This run uses the IHP SG13G2 PDK with a modified .lib file. The gates' delay, capacitance and power values were changed, so the results differ from those of the original IHP SG13G2. The other PDK files (.lef, .gds, wire RC) are unchanged.

## config.mk

```make
export PLATFORM = ihp-sg13g2
export DESIGN_NAME = inflate_out_writer
export DESIGN_NICKNAME = d
export VERILOG_FILES = /design/src/rtl/inflate_out_writer.sv
export SDC_FILE = /design/constraint.sdc
export NUM_CORES = 1
export LEC_CHECK = 0
export BUFFER_PORTS_ARGS = -buffer_cell sg13g2_buf_2
export CORE_AREA = 18 18 290 225
export CTS_BUF_LIST = sg13g2_buf_2 sg13g2_buf_4 sg13g2_buf_8
export DETAILED_ROUTE_END_ITERATION = 16
export DIE_AREA = 0 0 308 243
export GPL_TIMING_DRIVEN = 0
export LIB_FILES = /design/modified/sg13g2_stdcell_typ_1p20V_25C.lib
export PLACE_DENSITY_LB_ADDON = 0.05
export RECOVER_POWER = 100
export SLEW_MARGIN = 25
export SYNTH_ARGS = -nofsm -noshare
export SYNTH_HDL_FRONTEND = slang
export SYNTH_SLANG_ARGS = --single-unit
```

## constraint.sdc

```tcl
create_clock -name clk -period 2.8 [get_ports clk]
set_input_delay 0.56 -clock clk [delete_from_list [all_inputs] [get_ports clk]]
set_output_delay 0.56 -clock clk [all_outputs]
set_load 0.02 [all_outputs]
```

## src/rtl/inflate_out_writer.sv

```systemverilog
// Packs the 16-bit inflate stream into words and writes them out over AHB-Lite.
// Optional INFLATE_OUT_ADLER_EN adds a running Adler-32 of the accepted bytes.
module inflate_out_writer #(
  parameter int          FIFO_DEPTH = 4,
  parameter logic [15:0] PAD_VALUE  = 16'h0,
  parameter int          CNT_W      = 16
) (
  input  logic             clk,
  input  logic             rst_n,
  input  logic             cfg_start,
  input  logic [31:0]      cfg_base_addr,
  input  logic [15:0]      in_data,
  input  logic             in_vld,
  output logic             in_rdy,
  input  logic             in_finish,
  output logic [31:0]      HADDR,
  output logic [1:0]       HTRANS,
  output logic             HWRITE,
  output logic [2:0]       HSIZE,
  output logic [31:0]      HWDATA,
  input  logic             HREADY,
  output logic             wr_busy,
  output logic             wr_done,
  output logic [CNT_W-1:0] wr_word_cnt
`ifdef INFLATE_OUT_ADLER_EN
  ,
  output logic [31:0]      adler_out
`endif
);

  localparam int AW = $clog2(FIFO_DEPTH);

  typedef enum logic [1:0] {
    S_IDLE,
    S_RUN,
    S_FLUSH,
    S_DONE
  } state_t;

  typedef enum logic [1:0] {
    W_IDLE,
    W_ADDR,
    W_DATA
  } wstate_t;

  state_t  state, state_nx;
  wstate_t wstate, wstate_nx;

  logic [31:0]      base;
  logic [CNT_W-1:0] cnt;
  logic [15:0]      half;
  logic             half_vld;

  logic [31:0]      mem [FIFO_DEPTH];
  logic [AW-1:0]    wr_ptr, rd_ptr;
  logic [AW:0]      fcnt;
  logic             fifo_full, fifo_empty;
  logic             push, pop;
  logic [31:0]      push_data;
  logic             accept, start;

  assign fifo_full  = (fcnt == (AW+1)'(FIFO_DEPTH));
  assign fifo_empty = (fcnt == '0);

  assign start  = cfg_start &&
                  ((state == S_IDLE) || (state == S_DONE));
  assign in_rdy = (state == S_RUN) &&
                  (!half_vld || !fifo_full);
  assign accept = in_vld && in_rdy;

  assign wr_busy     = (state == S_RUN) || (state == S_FLUSH);
  assign wr_done     = (state == S_DONE);
  assign wr_word_cnt = cnt;

  assign HSIZE  = 3'b010;
  assign HTRANS = (wstate == W_ADDR) ? 2'b10 : 2'b00;
  assign HWRITE = (wstate == W_ADDR);
  assign HADDR  = base + (32'(cnt) << 2);
  assign HWDATA = (wstate == W_DATA) ? mem[rd_ptr] : '0;

  always_comb begin
    state_nx  = state;
    push      = 1'b0;
    push_data = {in_data, half};
    unique case (state)
      S_IDLE, S_DONE: begin
        if (cfg_start) state_nx = S_RUN;
      end
      S_RUN: begin
        if (accept && half_vld) push = 1'b1;
        if (in_finish) state_nx = S_FLUSH;
      end
      S_FLUSH: begin
        // Odd tail goes out padded; completion waits for the writer to drain.
        if (half_vld && !fifo_full) begin
          push      = 1'b1;
          push_data = {PAD_VALUE, half};
        end else if (!half_vld && fifo_empty &&
                     (wstate == W_IDLE)) begin
          state_nx = S_DONE;
        end
      end
      default: state_nx = S_IDLE;
    endcase
  end

  always_comb begin
    wstate_nx = wstate;
    pop       = 1'b0;
    unique case (wstate)
      W_IDLE: begin
        if (!fifo_empty) wstate_nx = W_ADDR;
      end
      W_ADDR: begin
        if (HREADY) wstate_nx = W_DATA;
      end
      W_DATA: begin
        if (HREADY) begin
          pop = 1'b1;
          if ((fcnt != (AW+1)'(1)) || push)
            wstate_nx = W_ADDR;
          else
            wstate_nx = W_IDLE;
        end
      end
      default: wstate_nx = W_IDLE;
    endcase
  end

  always_ff @(posedge clk or negedge rst_n) begin
    if (!rst_n) begin
      state  <= S_IDLE;
      wstate <= W_IDLE;
      base   <= '0;
      cnt    <= '0;
    end else begin
      state  <= state_nx;
      wstate <= wstate_nx;
      if (start) begin
        base <= cfg_base_addr & ~32'h3;
        cnt  <= '0;
      end else if (pop) begin
        cnt <= cnt + CNT_W'(1);
      end
    end
  end

  always_ff @(posedge clk or negedge rst_n) begin
    if (!rst_n) begin
      half     <= '0;
      half_vld <= 1'b0;
    end else if (start) begin
      half_vld <= 1'b0;
    end else if (accept && !half_vld) begin
      half     <= in_data;
      half_vld <= 1'b1;
    end else if (push) begin
      half_vld <= 1'b0;
    end
  end

  always_ff @(posedge clk or negedge rst_n) begin
    if (!rst_n) begin
      wr_ptr <= '0;
      rd_ptr <= '0;
      fcnt   <= '0;
      for (int i = 0; i < FIFO_DEPTH; i++) mem[i] <= '0;
    end else if (start) begin
      wr_ptr <= '0;
      rd_ptr <= '0;
      fcnt   <= '0;
    end else begin
      if (push) begin
        mem[wr_ptr] <= push_data;
        wr_ptr      <= wr_ptr + AW'(1);
      end
      if (pop) rd_ptr <= rd_ptr + AW'(1);
      unique case ({push, pop})
        2'b10:   fcnt <= fcnt + (AW+1)'(1);
        2'b01:   fcnt <= fcnt - (AW+1)'(1);
        default: fcnt <= fcnt;
      endcase
    end
  end

`ifdef INFLATE_OUT_ADLER_EN
  logic [15:0] s1, s2;
  logic [15:0] s1a, s2a, s1b, s2b;

  function automatic logic [15:0] add_mod(
    input logic [15:0] a,
    input logic [15:0] b
  );
    logic [16:0] s;
    s = {1'b0, a} + {1'b0, b};
    if (s >= 17'd65521) s = s - 17'd65521;
    return s[15:0];
  endfunction

  // Low byte is the earlier one in the stream.
  always_comb begin
    s1a = add_mod(s1, {8'h0, in_data[7:0]});
    s2a = add_mod(s2, s1a);
    s1b = add_mod(s1a, {8'h0, in_data[15:8]});
    s2b = add_mod(s2a, s1b);
  end

  always_ff @(posedge clk or negedge rst_n) begin
    if (!rst_n) begin
      s1 <= 16'd1;
      s2 <= 16'd0;
    end else if (start) begin
      s1 <= 16'd1;
      s2 <= 16'd0;
    end else if (accept) begin
      s1 <= s1b;
      s2 <= s2b;
    end
  end

  assign adler_out = {s2, s1};
`endif

endmodule

```

## ihp-sg13g2_excerpts/config.mk

```make
# From ihp-sg13g2/config.mk (excerpt)
# The design's config.mk overrides what is set with ?=.
export DONT_USE_CELLS += \
sg13g2_lgcp_1 \
sg13g2_sighold \
sg13g2_slgcp_1 \
sg13g2_dfrbp_2
export CORE_MARGIN ?= 17.5
export PLACE_DENSITY ?= 0.65
export MIN_ROUTING_LAYER    ?= Metal2
export MAX_ROUTING_LAYER    ?= Metal5
```

## ihp-sg13g2_excerpts/tech.lef

```lef
# From ihp-sg13g2/lef/sg13g2_tech.lef (excerpt)
LAYER Metal2
  TYPE ROUTING ;
  DIRECTION VERTICAL ;
  PITCH 0.48 ;
  WIDTH 0.20 ;
END Metal2
LAYER Metal3
  TYPE ROUTING ;
  DIRECTION HORIZONTAL ;
  PITCH 0.42 ;
  WIDTH 0.20 ;
END Metal3
LAYER Metal4
  TYPE ROUTING ;
  DIRECTION VERTICAL ;
  PITCH 0.48 ;
  WIDTH 0.20 ;
END Metal4
LAYER Metal5
  TYPE ROUTING ;
  DIRECTION HORIZONTAL ;
  PITCH 0.42 ;
  WIDTH 0.20 ;
END Metal5
# From ihp-sg13g2/lef/sg13g2_stdcell.lef (excerpt)
SITE CoreSite
  CLASS CORE ;
  SIZE 0.48 BY 3.78 ;
END CoreSite
```

## ihp-sg13g2_excerpts/setRC.tcl

```tcl
# From ihp-sg13g2/setRC.tcl (excerpt)
# Resistance in kohm and capacitance in pF, per um of wire. Final timing uses extracted values instead.
set_layer_rc -layer Metal2 -resistance 2.53519E-03 -capacitance 1.69121E-04
set_layer_rc -layer Metal3 -resistance 1.54329E-03 -capacitance 1.82832E-04
set_layer_rc -layer Metal4 -resistance 6.31424E-04 -capacitance 1.66454E-04
set_layer_rc -layer Metal5 -resistance 6.84051E-04 -capacitance 8.57431E-05
set_wire_rc -signal -resistance 2.07259E-03 -capacitance 1.73072E-04
set_wire_rc -clock -resistance 2.48603E-03 -capacitance 1.44812E-04
```

## ihp-sg13g2_excerpts/modified/cells.lib

```liberty
/* modified .lib (not the original values) */
/* An excerpt, not the whole library; the values are the modified ones that the flow read. Cells:
   for some kinds of gate, the type with the most total area after synthesis of the first run. It
   also covers part of the worst setup path after layout of the first run. Some of that path's arcs
   have their delay table, with only the index points near the path's slews and loads. Of an arc's
   conditions, only those that set its delay on the path are kept. Further tables are examples, with
   their first few index points only. Other cells, attributes and tables are omitted. */
/* /design/modified/sg13g2_stdcell_typ_1p20V_25C.lib (modified) */
library (sg13g2_stdcell_typ_1p20V_25C) {
  delay_model : table_lookup;
  capacitive_load_unit (1,pf);
  leakage_power_unit : "1pW";
  time_unit : "1ns";
  voltage_unit : "1V";
  nom_voltage : 1.2;
  power_lut_template (POWER_7x7ds1) {
    variable_1 : input_transition_time;
    variable_2 : total_output_net_capacitance;
  }
  lu_table_template (TIMING_DELAY_7x7ds1) {
    variable_1 : input_net_transition;
    variable_2 : total_output_net_capacitance;
  }
  power_lut_template (passive_POWER_7x1ds1) {
    variable_1 : input_transition_time;
  }
  cell (sg13g2_a21oi_1) {
    area : 9.072;
    cell_leakage_power : 98.4502;
    pin (Y) {
      direction : "output";
      function : "!((A1*A2)+B1)";
    }
    pin (A1) {
      direction : "input";
      capacitance : 0.00358656;
    }
    pin (A2) {
      direction : "input";
      capacitance : 0.00362889;
    }
    pin (B1) {
      direction : "input";
      capacitance : 0.00342517;
    }
  }
  cell (sg13g2_a221oi_1) {
    area : 14.5152;
    pin (Y) {
      direction : "output";
      function : "!((A1*A2)+(B1*B2)+C1)";
      timing () {
        related_pin : "A2";
        timing_sense : negative_unate;
        timing_type : combinational;
        when : "(A1 * B1 * !B2 * !C1)";
        cell_rise (TIMING_DELAY_7x7ds1) {
          index_1 ("0.0186, 0.0966");
          index_2 ("0.001, 0.0234");
          values ( \
            "0.109131, 0.292817", \
            "0.136977, 0.321819" \
          );
        }
      }
    }
    pin (A1) {
      direction : "input";
      capacitance : 0.00353019;
    }
    pin (A2) {
      direction : "input";
      capacitance : 0.00357294;
    }
    pin (B1) {
      direction : "input";
      capacitance : 0.00348019;
    }
    pin (B2) {
      direction : "input";
      capacitance : 0.0035945;
    }
    pin (C1) {
      direction : "input";
      capacitance : 0.00339852;
    }
  }
  cell (sg13g2_and2_1) {
    area : 9.072;
    cell_leakage_power : 79.8138;
    pin (X) {
      direction : "output";
      function : "(A*B)";
      timing () {
        related_pin : "A";
        timing_sense : positive_unate;
        timing_type : combinational;
        cell_rise (TIMING_DELAY_7x7ds1) {
          index_1 ("0.0186, 0.0966, 0.174");
          index_2 ("0.001, 0.0234");
          values ( \
            "0.0583418, 0.118872", \
            "0.0866687, 0.148056", \
            "0.105258, 0.167372" \
          );
        }
      }
    }
    pin (A) {
      direction : "input";
      capacitance : 0.00292394;
    }
    pin (B) {
      direction : "input";
      capacitance : 0.00291654;
    }
  }
  cell (sg13g2_buf_1) {
    area : 7.2576;
    cell_leakage_power : 118.039;
    pin (X) {
      direction : "output";
      function : "A";
    }
    pin (A) {
      direction : "input";
      capacitance : 0.00269343;
    }
  }
  cell (sg13g2_buf_4) {
    area : 14.5152;
    pin (X) {
      direction : "output";
      function : "A";
      timing () {
        related_pin : "A";
        timing_sense : positive_unate;
        timing_type : combinational;
        cell_fall (TIMING_DELAY_7x7ds1) {
          index_1 ("0.0186, 0.0966, 0.174");
          index_2 ("0.001, 0.0936");
          values ( \
            "0.0568246, 0.115248", \
            "0.090859, 0.1502", \
            "0.113318, 0.174557" \
          );
        }
      }
    }
    pin (A) {
      direction : "input";
      capacitance : 0.00440556;
    }
  }
  cell (sg13g2_dfrbpq_1) {
    area : 48.9888;
    cell_leakage_power : 403.308;
    pin (Q) {
      direction : "output";
      function : "IQ";
    }
    pin (CLK) {
      direction : "input";
      capacitance : 0.0034621;
      internal_power () {
        rise_power (passive_POWER_7x1ds1) {
          index_1 ("0.0186, 0.0966");
          values ( \
            "0.0165702, 0.0159907" \
          );
        }
      }
    }
    pin (D) {
      direction : "input";
      capacitance : 0.00177452;
    }
    pin (RESET_B) {
      direction : "input";
      capacitance : 0.00635832;
    }
    ff (IQ,IQN) {
      clear : "RESET_B'";
      clocked_on : "CLK";
      next_state : "D";
    }
  }
  cell (sg13g2_dfrbpq_2) {
    area : 50.8032;
    pin (Q) {
      direction : "output";
      function : "IQ";
      timing () {
        related_pin : "CLK";
        timing_sense : non_unate;
        timing_type : rising_edge;
        cell_rise (TIMING_DELAY_7x7ds1) {
          index_1 ("0.0186, 0.0966, 0.174");
          index_2 ("0.001, 0.0468");
          values ( \
            "0.187576, 0.267954", \
            "0.229631, 0.309999", \
            "0.258401, 0.338751" \
          );
        }
      }
    }
    pin (CLK) {
      direction : "input";
      capacitance : 0.00347382;
    }
    pin (D) {
      direction : "input";
      capacitance : 0.0017791;
    }
    pin (RESET_B) {
      direction : "input";
      capacitance : 0.0064134;
    }
    ff (IQ,IQN) {
      clear : "RESET_B'";
      clocked_on : "CLK";
      next_state : "D";
    }
  }
  cell (sg13g2_inv_1) {
    area : 5.4432;
    cell_leakage_power : 57.3329;
    pin (Y) {
      direction : "output";
      function : "!(A)";
      timing () {
        related_pin : "A";
        timing_sense : negative_unate;
        timing_type : combinational;
        cell_rise (TIMING_DELAY_7x7ds1) {
          index_1 ("0.0186, 0.0966");
          index_2 ("0.001, 0.0234");
          values ( \
            "0.0226212, 0.0933866", \
            "0.0438167, 0.140117" \
          );
        }
      }
    }
    pin (A) {
      direction : "input";
      capacitance : 0.00389973;
    }
  }
  cell (sg13g2_mux2_1) {
    area : 18.144;
    cell_leakage_power : 211.852;
    pin (X) {
      direction : "output";
      function : "(!S*A0)+(S*A1)";
      timing () {
        related_pin : "A0";
        timing_sense : positive_unate;
        timing_type : combinational;
        cell_rise (TIMING_DELAY_7x7ds1) {
          index_1 ("0.0186, 0.0966");
          index_2 ("0.001, 0.0234, 0.039");
          values ( \
            "0.129863, 0.245946, 0.318912", \
            "0.188239, 0.304869, 0.377993" \
          );
        }
      }
      internal_power () {
        related_pin : "S";
        rise_power (POWER_7x7ds1) {
          index_1 ("0.0186, 0.0966");
          index_2 ("0.001, 0.0234");
          values ( \
            "0.0145228, 0.0151318", \
            "0.0143767, 0.0149548" \
          );
        }
      }
    }
    pin (A0) {
      direction : "input";
      capacitance : 0.00364252;
    }
    pin (A1) {
      direction : "input";
      capacitance : 0.00377884;
    }
    pin (S) {
      direction : "input";
      capacitance : 0.00661591;
    }
  }
  cell (sg13g2_nand2_1) {
    area : 7.2576;
    cell_leakage_power : 59.3093;
    pin (Y) {
      direction : "output";
      function : "!(A*B)";
      internal_power () {
        related_pin : "B";
        rise_power (POWER_7x7ds1) {
          index_1 ("0.0186, 0.0966, 0.174");
          index_2 ("0.001, 0.0234");
          values ( \
            "0.00237851, 0.00255841", \
            "0.00219249, 0.00239242", \
            "0.00233435, 0.00231723" \
          );
        }
      }
    }
    pin (A) {
      direction : "input";
      capacitance : 0.00305909;
    }
    pin (B) {
      direction : "input";
      capacitance : 0.00315681;
    }
  }
  cell (sg13g2_nand3_1) {
    area : 9.072;
    pin (Y) {
      direction : "output";
      function : "!(A*B*C)";
      timing () {
        related_pin : "C";
        timing_sense : negative_unate;
        timing_type : combinational;
        cell_fall (TIMING_DELAY_7x7ds1) {
          index_1 ("0.0186, 0.0966, 0.174");
          index_2 ("0.001, 0.0234");
          values ( \
            "0.0737249, 0.248342", \
            "0.106932, 0.288654", \
            "0.128857, 0.322736" \
          );
        }
      }
    }
    pin (A) {
      direction : "input";
      capacitance : 0.00305256;
    }
    pin (B) {
      direction : "input";
      capacitance : 0.00319006;
    }
    pin (C) {
      direction : "input";
      capacitance : 0.00315792;
    }
  }
  cell (sg13g2_nor2_1) {
    area : 7.2576;
    cell_leakage_power : 96.1913;
    pin (Y) {
      direction : "output";
      function : "!(A+B)";
    }
    pin (A) {
      direction : "input";
      capacitance : 0.00346638;
    }
    pin (B) {
      direction : "input";
      capacitance : 0.00332773;
    }
  }
  cell (sg13g2_nor3_2) {
    area : 16.3296;
    pin (Y) {
      direction : "output";
      function : "!(A+B+C)";
      timing () {
        related_pin : "B";
        timing_sense : negative_unate;
        timing_type : combinational;
        cell_fall (TIMING_DELAY_7x7ds1) {
          index_1 ("0.0966, 0.174");
          index_2 ("0.001, 0.0468, 0.078");
          values ( \
            "0.046651, 0.1108, 0.143525", \
            "0.059925, 0.142292, 0.180319" \
          );
        }
      }
    }
    pin (A) {
      direction : "input";
      capacitance : 0.00656605;
    }
    pin (B) {
      direction : "input";
      capacitance : 0.00655705;
    }
    pin (C) {
      direction : "input";
      capacitance : 0.00635191;
    }
  }
  cell (sg13g2_o21ai_1) {
    area : 9.072;
    cell_leakage_power : 93.7136;
    pin (Y) {
      direction : "output";
      function : "!((A1+A2)*B1)";
      timing () {
        related_pin : "A2";
        timing_sense : negative_unate;
        timing_type : combinational;
        cell_rise (TIMING_DELAY_7x7ds1) {
          index_1 ("0.0186, 0.0966");
          index_2 ("0.001, 0.0234");
          values ( \
            "0.061408, 0.227182", \
            "0.0922923, 0.264592" \
          );
        }
      }
    }
    pin (A1) {
      direction : "input";
      capacitance : 0.00401214;
    }
    pin (A2) {
      direction : "input";
      capacitance : 0.00397531;
    }
    pin (B1) {
      direction : "input";
      capacitance : 0.00381946;
    }
  }
  cell (sg13g2_or2_1) {
    area : 9.072;
    cell_leakage_power : 86.1713;
    pin (X) {
      direction : "output";
      function : "(A+B)";
      timing () {
        related_pin : "B";
        timing_sense : positive_unate;
        timing_type : combinational;
        cell_fall (TIMING_DELAY_7x7ds1) {
          index_1 ("0.0186, 0.0966");
          index_2 ("0.001, 0.0234");
          values ( \
            "0.134185, 0.23524", \
            "0.184044, 0.286449" \
          );
        }
      }
    }
    pin (A) {
      direction : "input";
      capacitance : 0.00278969;
    }
    pin (B) {
      direction : "input";
      capacitance : 0.00259575;
    }
  }
  cell (sg13g2_tiehi) {
    area : 7.2576;
    cell_leakage_power : 47.6142;
    pin (L_HI) {
      direction : "output";
      function : "1";
    }
  }
  cell (sg13g2_xnor2_1) {
    area : 14.5152;
    cell_leakage_power : 200.61;
    pin (Y) {
      direction : "output";
      function : "!(A^B)";
      timing () {
        related_pin : "A";
        timing_sense : positive_unate;
        timing_type : combinational;
        when : "B";
        cell_fall (TIMING_DELAY_7x7ds1) {
          index_1 ("0.0966, 0.174");
          index_2 ("0.001, 0.0234");
          values ( \
            "0.0981953, 0.187398", \
            "0.11976, 0.209403" \
          );
        }
      }
    }
    pin (A) {
      direction : "input";
      capacitance : 0.00573423;
    }
    pin (B) {
      direction : "input";
      capacitance : 0.00519008;
    }
  }
}
```

Results with the modified .lib:
# [Cells and area after synthesis of the first run, for the excerpt's cell types]
[synth_cells_by_type] lib_cell="dfrbpq_1" n=202 total_area_um2=9895.7
[synth_cells_by_type] lib_cell="mux2_1" n=108 total_area_um2=1959.6
[synth_cells_by_type] lib_cell="nand2_1" n=113 total_area_um2=820.1
[synth_cells_by_type] lib_cell="o21ai_1" n=84 total_area_um2=762.0
[synth_cells_by_type] lib_cell="xnor2_1" n=40 total_area_um2=580.6
[synth_cells_by_type] lib_cell="and2_1" n=43 total_area_um2=390.1
[synth_cells_by_type] lib_cell="buf_1" n=41 total_area_um2=297.6
[synth_cells_by_type] lib_cell="nor2_1" n=40 total_area_um2=290.3
[synth_cells_by_type] lib_cell="nand3_1" n=19 total_area_um2=172.4
[synth_cells_by_type] lib_cell="buf_4" n=8 total_area_um2=116.1
[synth_cells_by_type] lib_cell="a21oi_1" n=9 total_area_um2=81.6
[synth_cells_by_type] lib_cell="or2_1" n=9 total_area_um2=81.6
[synth_cells_by_type] lib_cell="inv_1" n=12 total_area_um2=65.3
[synth_cells_by_type] lib_cell="a221oi_1" n=4 total_area_um2=58.1
[synth_cells_by_type] lib_cell="nor3_2" n=2 total_area_um2=32.7
[synth_cells_by_type] lib_cell="tiehi" n=1 total_area_um2=7.3
[synth_cells_by_type] lib_cell="other types (19)" n=136 total_area_um2=2456.5
[synth_cells_by_type] lib_cell="total" n=871 total_area_um2=18067.6

# [Cell delays on the worst setup path of the routed design of the first run]
# Extracted parasitics: loads include the wires, and delays are computed at the effective capacitance, not at the whole load.
[layout_launch] kind="reg2out" launch_clk_at_ns=0.2590
[layout_arcs] lib_cell="dfrbpq_2" pins="CLK->Q" edge_in_out="rise->rise" input_wire_delay_ns=0.0000 input_transition_ns=0.0351 load_cap_pF=0.0143 arc_delay_ns=0.2198 t_out_ns=0.4788
[layout_arcs] lib_cell="buf_8" pins="A->X" edge_in_out="rise->rise" input_wire_delay_ns=0.0001 input_transition_ns=0.0474 load_cap_pF=0.0164 arc_delay_ns=0.0691 t_out_ns=0.5480
[layout_arcs] lib_cell="a22oi_1" pins="A1->Y" edge_in_out="rise->fall" input_wire_delay_ns=0.0000 input_transition_ns=0.0208 load_cap_pF=0.0044 arc_delay_ns=0.0550 t_out_ns=0.6031
[layout_arcs] lib_cell="or2_1" pins="B->X" edge_in_out="fall->fall" input_wire_delay_ns=0.0000 input_transition_ns=0.0610 load_cap_pF=0.0048 arc_delay_ns=0.1784 t_out_ns=0.7815
[layout_arcs] lib_cell="buf_4" pins="A->X" edge_in_out="fall->fall" input_wire_delay_ns=0.0000 input_transition_ns=0.0512 load_cap_pF=0.0197 arc_delay_ns=0.0829 t_out_ns=0.8644
[layout_arcs] lib_cell="a221oi_1" pins="A2->Y" edge_in_out="fall->rise" input_wire_delay_ns=0.0001 input_transition_ns=0.0273 load_cap_pF=0.0089 arc_delay_ns=0.1774 t_out_ns=1.0420
[layout_arcs] lib_cell="nor3_2" pins="B->Y" edge_in_out="rise->fall" input_wire_delay_ns=0.0001 input_transition_ns=0.1616 load_cap_pF=0.0213 arc_delay_ns=0.0927 t_out_ns=1.1348
[layout_arcs] lib_cell="o21ai_1" pins="A2->Y" edge_in_out="fall->rise" input_wire_delay_ns=0.0005 input_transition_ns=0.0614 load_cap_pF=0.0107 arc_delay_ns=0.1514 t_out_ns=1.2868
[layout_arcs] lib_cell="a221oi_1" pins="B1->Y" edge_in_out="rise->fall" input_wire_delay_ns=0.0002 input_transition_ns=0.1512 load_cap_pF=0.0097 arc_delay_ns=0.1262 t_out_ns=1.4131
[layout_arcs] lib_cell="buf_4" pins="A->X" edge_in_out="fall->fall" input_wire_delay_ns=0.0002 input_transition_ns=0.1094 load_cap_pF=0.0249 arc_delay_ns=0.1098 t_out_ns=1.5231
[layout_arcs] lib_cell="a21oi_2" pins="A1->Y" edge_in_out="fall->rise" input_wire_delay_ns=0.0006 input_transition_ns=0.0322 load_cap_pF=0.0298 arc_delay_ns=0.1220 t_out_ns=1.6456
[layout_arcs] lib_cell="buf_2" pins="A->X" edge_in_out="rise->rise" input_wire_delay_ns=0.0009 input_transition_ns=0.1398 load_cap_pF=0.0188 arc_delay_ns=0.1227 t_out_ns=1.7692
[layout_arcs] lib_cell="nand3_1" pins="C->Y" edge_in_out="rise->fall" input_wire_delay_ns=0.0002 input_transition_ns=0.0472 load_cap_pF=0.0072 arc_delay_ns=0.1346 t_out_ns=1.9041
[layout_arcs] lib_cell="xnor2_1" pins="A->Y" edge_in_out="fall->fall" input_wire_delay_ns=0.0001 input_transition_ns=0.1217 load_cap_pF=0.0048 arc_delay_ns=0.1204 t_out_ns=2.0246
[layout_arcs] lib_cell="buf_2" pins="A->X" edge_in_out="fall->fall" input_wire_delay_ns=0.0000 input_transition_ns=0.0516 load_cap_pF=0.0226 arc_delay_ns=0.0959 t_out_ns=2.1205
[layout_capture] arrival_time_ns=2.1208 required_time_ns=2.2400 setup_slack_ns=0.1192

Results with the modified .lib:
==> flow_metrics.tcl, run 1 <==
set metrics [dict create \
    outcome "completed" \
    maxCapViolations 0 \
    avgSynthCellArea_um2 20.7 \
    max_freq_ghz 0.373 \
    nets 1188 \
    p_leak_nw 1880 \
    drtPass1Iterations 4 \
    rsz0062_at_grt "true" \
    drt_iter0_drc 324 \
    area_growth_pct 15.0 \
    period_needed_ps 2680 \
    dp_hpwl_um 31400 \
    synth_seq_cells 202 \
    synth_cell_types 35 \
    yosys.area_share.simple_pct 12.7 \
    clock_path_buffers 3 \
    fin_crit_sh_pct 95.7 \
    grt_use_total_pct 7.20 \
    wl_metal2_um 20000 \
    wl_metal4_um 68 \
    final_cell_mix "200 x dfrbpq_1, 162 x buf_1, 124 x buf_2" \
    taps 0 \
    drc 0 \
    grt_pass1_vias 7893 \
    grt_max_degree 9 \
    whs_ps 337 \
    worst_slack_ps 119 \
    wl_per_cell_um 36.1 \
    holdBufCountCts 0 \
    io_buffers 133 \
    finalCoreUtilization_pct 37.5 \
    endpoint_kind "output port" \
    max-slew-margin-rel_pct 80.4 \
    grt_pass1_wl_um 61300 \
    dp_cells 1084 \
    synthXorXnorAreaFrac_pct 5.30 \
    cp-start-kind "flop" \
    crit_type "flop to output port" \
    synth_comb_area_leader "multiplexers" \
    hp-class "flop to flop" \
    fillers 3483 \
    worstMarginPinSlew_ps 492 \
    synth_compound_area_share_pct 5.52 \
    layout-drive-gt1-share_pct 16.0 \
    io_pins 143 \
    diodes 0 \
    cts_buffers 31 \
    power_density_nw_per_um2 650 \
    netlist_area_um2 18100 \
    final_common_cell "dfrbpq_1" \
    die_width_um 308 \
    setup_violations 0 \
    dieArea_um2 74800 \
    ant_nets 0 \
    vias 6969 \
    clk_latency_ps 260 \
    die-height_um 243 \
    ys.flop_type "dfrbpq_1" \
    top_layer "Metal4" \
    start_util_pct 32.6 \
    core_um2 55500 \
    wl_metal3_um 20900 \
    required_ps 2240 \
    synth.area.mux_share_pct 17.6 \
    grt.overflow.total 0 \
    syn_inst 871 \
    stdcell_count 1135 \
    wirelength_um 41000 \
    arrival_ps 2120 \
    drv_fanout 0 \
    cts_root_buffer "buf_8" \
    hold_viol 0 \
    row_count 54 \
    cts_tree "built" \
    clock_sinks 202 \
    vdd_drop_max_mv 11.6 \
    ys_seq_area_share_pct 54.8 \
    slew_violations 0 \
    finClkSkew_ps 10.9 \
    cp_max_fo 5 \
    htree_levels 2 \
    routabilityCongestion 0.485 \
    yosysWarnings 1 \
    antenna_found_initial 0 \
    pre_cts_slack_ps 10.5 \
    via_per_inst 6.14 \
    clk_pin_slew_ps 40 \
]
state kept, by name (all words and copies together) (netlist names):
signal	flops
wstate	2
base	30
half_vld	1
half	16
fcnt	3
wr_ptr	2
rd_ptr	2
state	2
mem	128
wr_word_cnt	16
timing repair:
action | in CTS | in global routing
setup endpoints to repair | 35 | 56
setup buffers | 4 | 13
resized for setup | 7 | 11
cloned | 0 | 0
pin swaps | 8 | 22
critical path, stage by stage (launching register included):
cell,delay (ps)
dfrbpq_2,220
buf_8,70
a22oi_1,60
or2_1,180
buf_4,80
a221oi_1,180
nor3_2,90
o21ai_1,150
a221oi_1,130
buf_4,110
a21oi_2,120
buf_2,120
nand3_1,130
xnor2_1,120
buf_2,100
Yosys cell counts, types with 18 or more instances:
cell type  number  area (um^2)
xnor2_1        40          581
buf_2          18          163
buf_1          41          298
and2_1         43          390
xor2_1         26          377
mux2_1        108         1960
mux4_1         32         1220
nor2_1         40          290
o21ai_1        84          762
dfrbpq_1      202         9900
nand2_1       113          820
nand3_1        19          172
logic make-up (layout without fill, tap and decap cells):
| logic type | after synthesis | count (layout) |
|---|---|---|
| flops | 202 | 202 |
| buf+inv | 83 | 343 |
| mux | 140 | 140 |
| simple gates | 273 | 273 |
| xor+xnor | 66 | 66 |
| other cells | 2 | 6 |
| compound gates | 105 | 105 |
layer usage:
layer,up-vias,track usage (%)
Metal5,-,0
Metal4,0,0
Metal3,20,13.4
Metal2,3231,15.6
Metal1,3718,-
path summary, 6_finish.rpt:
kind / from / to / slack [ps] / depth (start not counted)
setup / recovery: wr_word_cnt[1] / HADDR[22] / 120 / 14
max in group asynchronous: rst_n / mem[109] / 1150 / 6
setup reg to reg: state[1] / mem[78] / 190 / 12
hold reg to reg: mem[58] / mem[58] / 340 / 2
hold / removal: mem[58] / mem[58] / 340 / 2
min in group asynchronous: rst_n / mem[99] / 840 / 3
where the power goes:
group	switching (mW)	internal [mW]
combinational	1.44	2.02
sequential	0.509	7.74
clock	0.879	0.911
per-stage QoR:
stage	total power [mW]	setup TNS (ps)	area [um^2]
global route	14.0	-1580	20800
detailed placement	11.8	0	19900
global placement	11.8	-188950	19300
CTS	13.6	0	20700
floorplan	10.8	0	18100
finish	13.5	0	20800
area by class of cell:
class / instances / area, um^2 / share of cell area (%)
clock buffer: 33 / 778 / 3.75
buffer: 71 / 650 / 3.13
multi-input combinational: 584 / 7480 / 36.0
tie: 6 / 43.5 / 0.210
sequential: 202 / 9900 / 47.7
clock inverter: 1 / 10.9 / 0.0524
timing repair buffer: 226 / 1850 / 8.89
inverter: 12 / 65.3 / 0.314
No activity file was read; power rests on OpenSTA's default activity.
==> run 2: changes to the inputs <==
- BUFFER_PORTS_ARGS: -buffer_cell sg13g2_buf_2 -> -buffer_cell sg13g2_buf_4
Results with the modified .lib:
==> flow_metrics.tcl, run 2 (synthesis gave the netlist of run 1 again) <==
set metrics [dict create \
    intPower_mw 10.9 \
    clock_sinks 202 \
    nets 1185 \
    final_cell_mix "200 x dfrbpq_1, 133 x buf_1, 130 x buf_4" \
    maxCapViolations 0 \
    rsz0062_at_grt "true" \
    clk_latency_ps 260 \
    cts_tree "built" \
    worstReg2RegStart "fcnt[0]" \
    total_power_mw 13.7 \
    area_growth_pct 18.9 \
    final_common_cell "dfrbpq_1" \
    max_freq_ghz 0.372 \
    grt_pass1_wl_um 61000 \
    core_um2 55500 \
    slew_violations 0 \
    wirelength_um 40900 \
    hold_viol 0 \
    grt_use_total_pct 7.13 \
    path_cells "buf_8 > a22oi_1 > or2_1 > buf_4 > a221oi_1 > nor3_2 > o21ai_1 > a221oi_1 > buf_4 > a21oi_2 > buf_8 > nand3_1 > xnor2_1 > buf_4" \
    clk_pin_slew_ps 30 \
    grt_max_degree 9 \
    cpPeakStageDelay_ps 220 \
    cts_buffers 31 \
    crit_slowest_cell "dfrbpq_2" \
    io_buffers 133 \
    regMostFlops "mem" \
    start_util_pct 32.6 \
    routabilityCongestion 0.487 \
    power_frac_comb_pct 26.8 \
    vdd_drop_max_mv 8.62 \
    crit_type "flop to output port" \
    holdBufCountCts 0 \
    hp-class "flop to flop" \
    p_leak_nw 1870 \
    finClkSkew_ps 7.16 \
    endpoint_kind "output port" \
    crit_start "wr_word_cnt[0]" \
    diodes 0 \
    drt_iter0_drc 372 \
    cts_root_buffer "buf_8" \
    io_pins 143 \
    max-slew-margin-rel_pct 80.1 \
    row_count 54 \
    dieArea_um2 74800 \
    dp_hpwl_um 31500 \
    setup_violations 0 \
    worst_path_most_repeated_cell "buf_4" \
    layout-drive-gt1-share_pct 18.2 \
    drc 0 \
    via_per_inst 6.19 \
    htree_levels 2 \
    worstMarginPinSlew_ps 498 \
    clkPwrFrac_pct 13.0 \
    grt.overflow.total 0 \
    taps 0 \
    vias 7003 \
    cp_max_fo 5 \
    reg_top3 "mem (128), base (30)" \
    power_switching_mw 2.86 \
    wl_per_cell_um 36.2 \
    grt_pass1_vias 7890 \
    cp-start-kind "flop" \
    outcome "completed" \
    drv_fanout 0 \
    switching_share_pct 20.8 \
    drtPass1Iterations 4 \
    clock_path_buffers 3 \
    arrival_ps 2130 \
    largest_reg_flops 128 \
    antenna_found_initial 0 \
    die_width_um 308 \
    fin_crit_sh_pct 96.0 \
    p_seq_share_pct 60.1 \
    power_density_nw_per_um2 639 \
    ant_nets 0 \
    die-height_um 243 \
    required_ps 2240 \
    hp-start "mem[126]" \
    period_needed_ps 2690 \
    whs_ps 336 \
]
==> run 2: through the flow <==
stage	instances	worst slack (ps)	utilization, %	area, um^2	TNS, ps
global route	1132	-107	38.7	21500	-599
floorplan	875	392	-	18100	0
finish	1132	111	38.7	21500	0
detailed placement	1084	36.2	37.1	20600	0
global placement	1008	155	36.1	20000	0
CTS	1122	8.75	38.7	21400	0
==> run 2: repair_timing <==
action	4_1_cts	5_1_grt
gates resized for setup	5	11
setup buffers	4	11
cloned	0	0
endpoints found under the setup margin	17	61
pin swaps	6	16
==> run 2: final cells by class <==
type	instances	area, um^2
plain buffers	71	670
repair buffers	223	2540
tie cells	6	43.5
clock inverters	1	10.9
inverters	12	65.3
flip-flops and latches	202	9900
clock buffers	33	778
fillers	3402	34000
multi-input cells	584	7470
==> run 2: path summary, 6_finish.rpt <==
kind                                  end  slack, ps  cells past startpoint
worst max-delay path            HADDR[20]        110                     14
worst min-delay path             mem[126]        340                      2
worst max register to register    mem[24]        240                     16
worst min register to register   mem[126]        340                      2
max in group asynchronous         mem[77]       1290                      5
min in group asynchronous         mem[97]        900                      3
==> run 2: routing by layer <==
| layer | vias up | GRT usage, % | routed length [um] |
|---|---|---|---|
| Metal1 | 3714 | - | - |
| Metal2 | 3256 | 15.6 | 20100 |
| Metal3 | 33 | 13.1 | 20700 |
| Metal4 | 0 | 0 | 146 |
| Metal5 | - | 0 | 0 |
==> run 2: power groups by stage <==
stage	Combinational (mW)	Sequential (mW)	Clock [mW]
3_5_place_dp	3.72	8.32	0
6_report	3.68	8.26	1.79
4_1_cts	3.73	8.26	1.82
3_3_place_gp	3.64	8.35	0
2_1_floorplan	2.64	8.17	0
5_1_grt	3.97	8.34	1.92
==> run 2: worst max-delay path, delay by kind of cell, from the launching register on <==
kind / cells / cell delay [ps]
xor gates and xnor gates: 1 / 110
buffers and inverters: 5 / 480
and+or+nand+nor: 3 / 400
AOI/OAI and AO/OA: 5 / 660
DFF: 1 / 220
==> run 3: changes to the inputs <==
==> constraint.sdc (replaced) <==
create_clock -name clk -period 2.8 [get_ports clk]
set_input_delay 0 -clock clk [delete_from_list [all_inputs] [get_ports clk]]
set_output_delay 0 -clock clk [all_outputs]
set_load 0.02 [all_outputs]
Results with the modified .lib:
==> flow_metrics.tcl, run 3 (synthesis gave the netlist of run 1 again) <==
set metrics [dict create \
    outcome "completed" \
    drv_fanout 0 \
    rrSetupSlack_ps 230 \
    drc 0 \
    htree_levels 2 \
    diodes 0 \
    cts_root_buffer "buf_8" \
    top_layer "Metal4" \
    maxCapViolations 0 \
    core_um2 55500 \
    die_width_um 308 \
    hold_viol 0 \
    dp_hpwl_um 31500 \
    antenna_found_initial 0 \
    row_count 54 \
    wirelength_um 41000 \
    fillers 3420 \
    vias 7077 \
    max-slew-margin-rel_pct 77.7 \
    cp_max_fo 8 \
    nets 1210 \
    finClkSkew_ps 6.74 \
    cp-start-kind "flop" \
    largest_reg_flops 128 \
    fin_area_um2 21400 \
    area_growth_pct 18.5 \
    wl_metal2_um 20200 \
    rsz0062_at_grt "false" \
    cts_buffers 31 \
    clk_latency_ps 260 \
    finalCoreUtilization_pct 38.6 \
    die-height_um 243 \
    via_per_inst 6.12 \
    seq_area_um2 9900 \
    max_freq_ghz 0.389 \
    clk_pin_slew_ps 30 \
    holdPathStages 2 \
    regMostFlops "mem" \
    fin_crit_sh_pct 91.8 \
    r2r-end "mem[116]" \
    drtPass1Iterations 5 \
    setup_violations 0 \
    io_pins 143 \
    taps 0 \
    whs_endpoint "half[8]" \
    start_util_pct 32.6 \
    cts_tree "built" \
    drt_iter0_drc 373 \
    grt_use_total_pct 7.16 \
    placed_area_um2 20600 \
    final_cell_mix "202 x dfrbpq_1, 200 x buf_1, 112 x nand2_1" \
    grt_pass1_vias 8022 \
    worstMarginPinSlew_ps 560 \
    hp-class "input port to flop" \
    reg_top3 "mem (128), base (30)" \
    clock_sinks 202 \
    vdd_drop_max_mv 8.56 \
    final_common_cell "dfrbpq_1" \
    finalSetupTns_ps 0 \
    slew_violations 0 \
    wl_metal4_um 79 \
    layout-drive-gt1-share_pct 10.2 \
    hp-start "in_data[8]" \
    period_needed_ps 2570 \
    total_power_mw 13.5 \
    io_buffers 133 \
    grt_pass1_wl_um 61600 \
    grt_max_degree 9 \
    p_leak_nw 1870 \
    cts_setup_buffers 0 \
    wl_metal3_um 20700 \
    ant_nets 0 \
    routabilityCongestion 0.487 \
    power_density_nw_per_um2 631 \
    grt.overflow.total 0 \
    crit_type "flop to flop" \
    worst_r2r_path_depth 16 \
    dp_cells 1084 \
    endpoint_kind "flop" \
    required_ps 2910 \
    clock_path_buffers 3 \
    worstReg2RegStart "state[1]" \
    arrival_ps 2680 \
    stdcell_count 1157 \
    dieArea_um2 74800 \
    multi_input_area_um2 7420 \
    wl_per_cell_um 35.5 \
]
[run 3: area by class of cell]
| class | instances | share of cell area (%) |
|---|---|---|
| buffer | 71 | 3.02 |
| clock buffer | 33 | 3.64 |
| clock inverter | 1 | 0.0509 |
| inverter | 12 | 0.305 |
| multi-input combinational | 584 | 34.7 |
| sequential | 202 | 46.2 |
| tie | 6 | 0.203 |
| timing repair buffer | 248 | 11.9 |
[run 3: report_power, final]
group	total [mW]	switching (mW)	internal [mW]
Combinational	3.46	1.44	2.03
Sequential	8.26	0.518	7.74
Clock	1.79	0.873	0.911
Total	13.5	2.83	10.7
[run 3: metal layers]
metal   track usage (%)  up-vias
Metal5                0        -
Metal4                0        0
Metal3             13.2       24
Metal2             15.7     3288
Metal1                -     3765
[run 3: what timing repair did]
| item | 4_1_cts | 5_1_grt |
|---|---|---|
| endpoints found under the hold margin | 35 | 3 |
| hold buffers | 36 | 3 |
| gates resized for setup | 0 | 6 |
| setup endpoints to repair | 0 | 43 |
[run 3: critical path, stage by stage (launching register included)]
cell and delay, ps:
dfrbpq_1 230, inv_1 120, or4_1 350, buf_1 100, buf_2 150, o21ai_1 70
buf_2 100, buf_1 160, nor2b_1 160, nand2b_1 100, buf_1 100, buf_1 130
buf_2 190, buf_2 120, buf_1 160, nand2_1 100, o21ai_1 60
[run 3: how the worst max path moves through the flow]
stage / start / end / slack, ps / depth (start not counted)
global placement: state[1] / mem[62] / 570 / 10
floorplan: wr_word_cnt[1] / HADDR[30] / 950 / 13
CTS: state[1] / mem[62] / 9 / 14
finish: state[1] / mem[116] / 230 / 16
detailed placement: state[1] / mem[62] / 40 / 14
global route: fcnt[0] / mem[119] / 20 / 16
[run 3: per-stage QoR]
stage	hold slack [ps]	setup WS [ps]
after CTS	0.255	8.76
final	22.0	230
after detailed placement	174	36.2
after global placement	167	574
after global routing	1.42	18.3
after floorplan	82.9	952
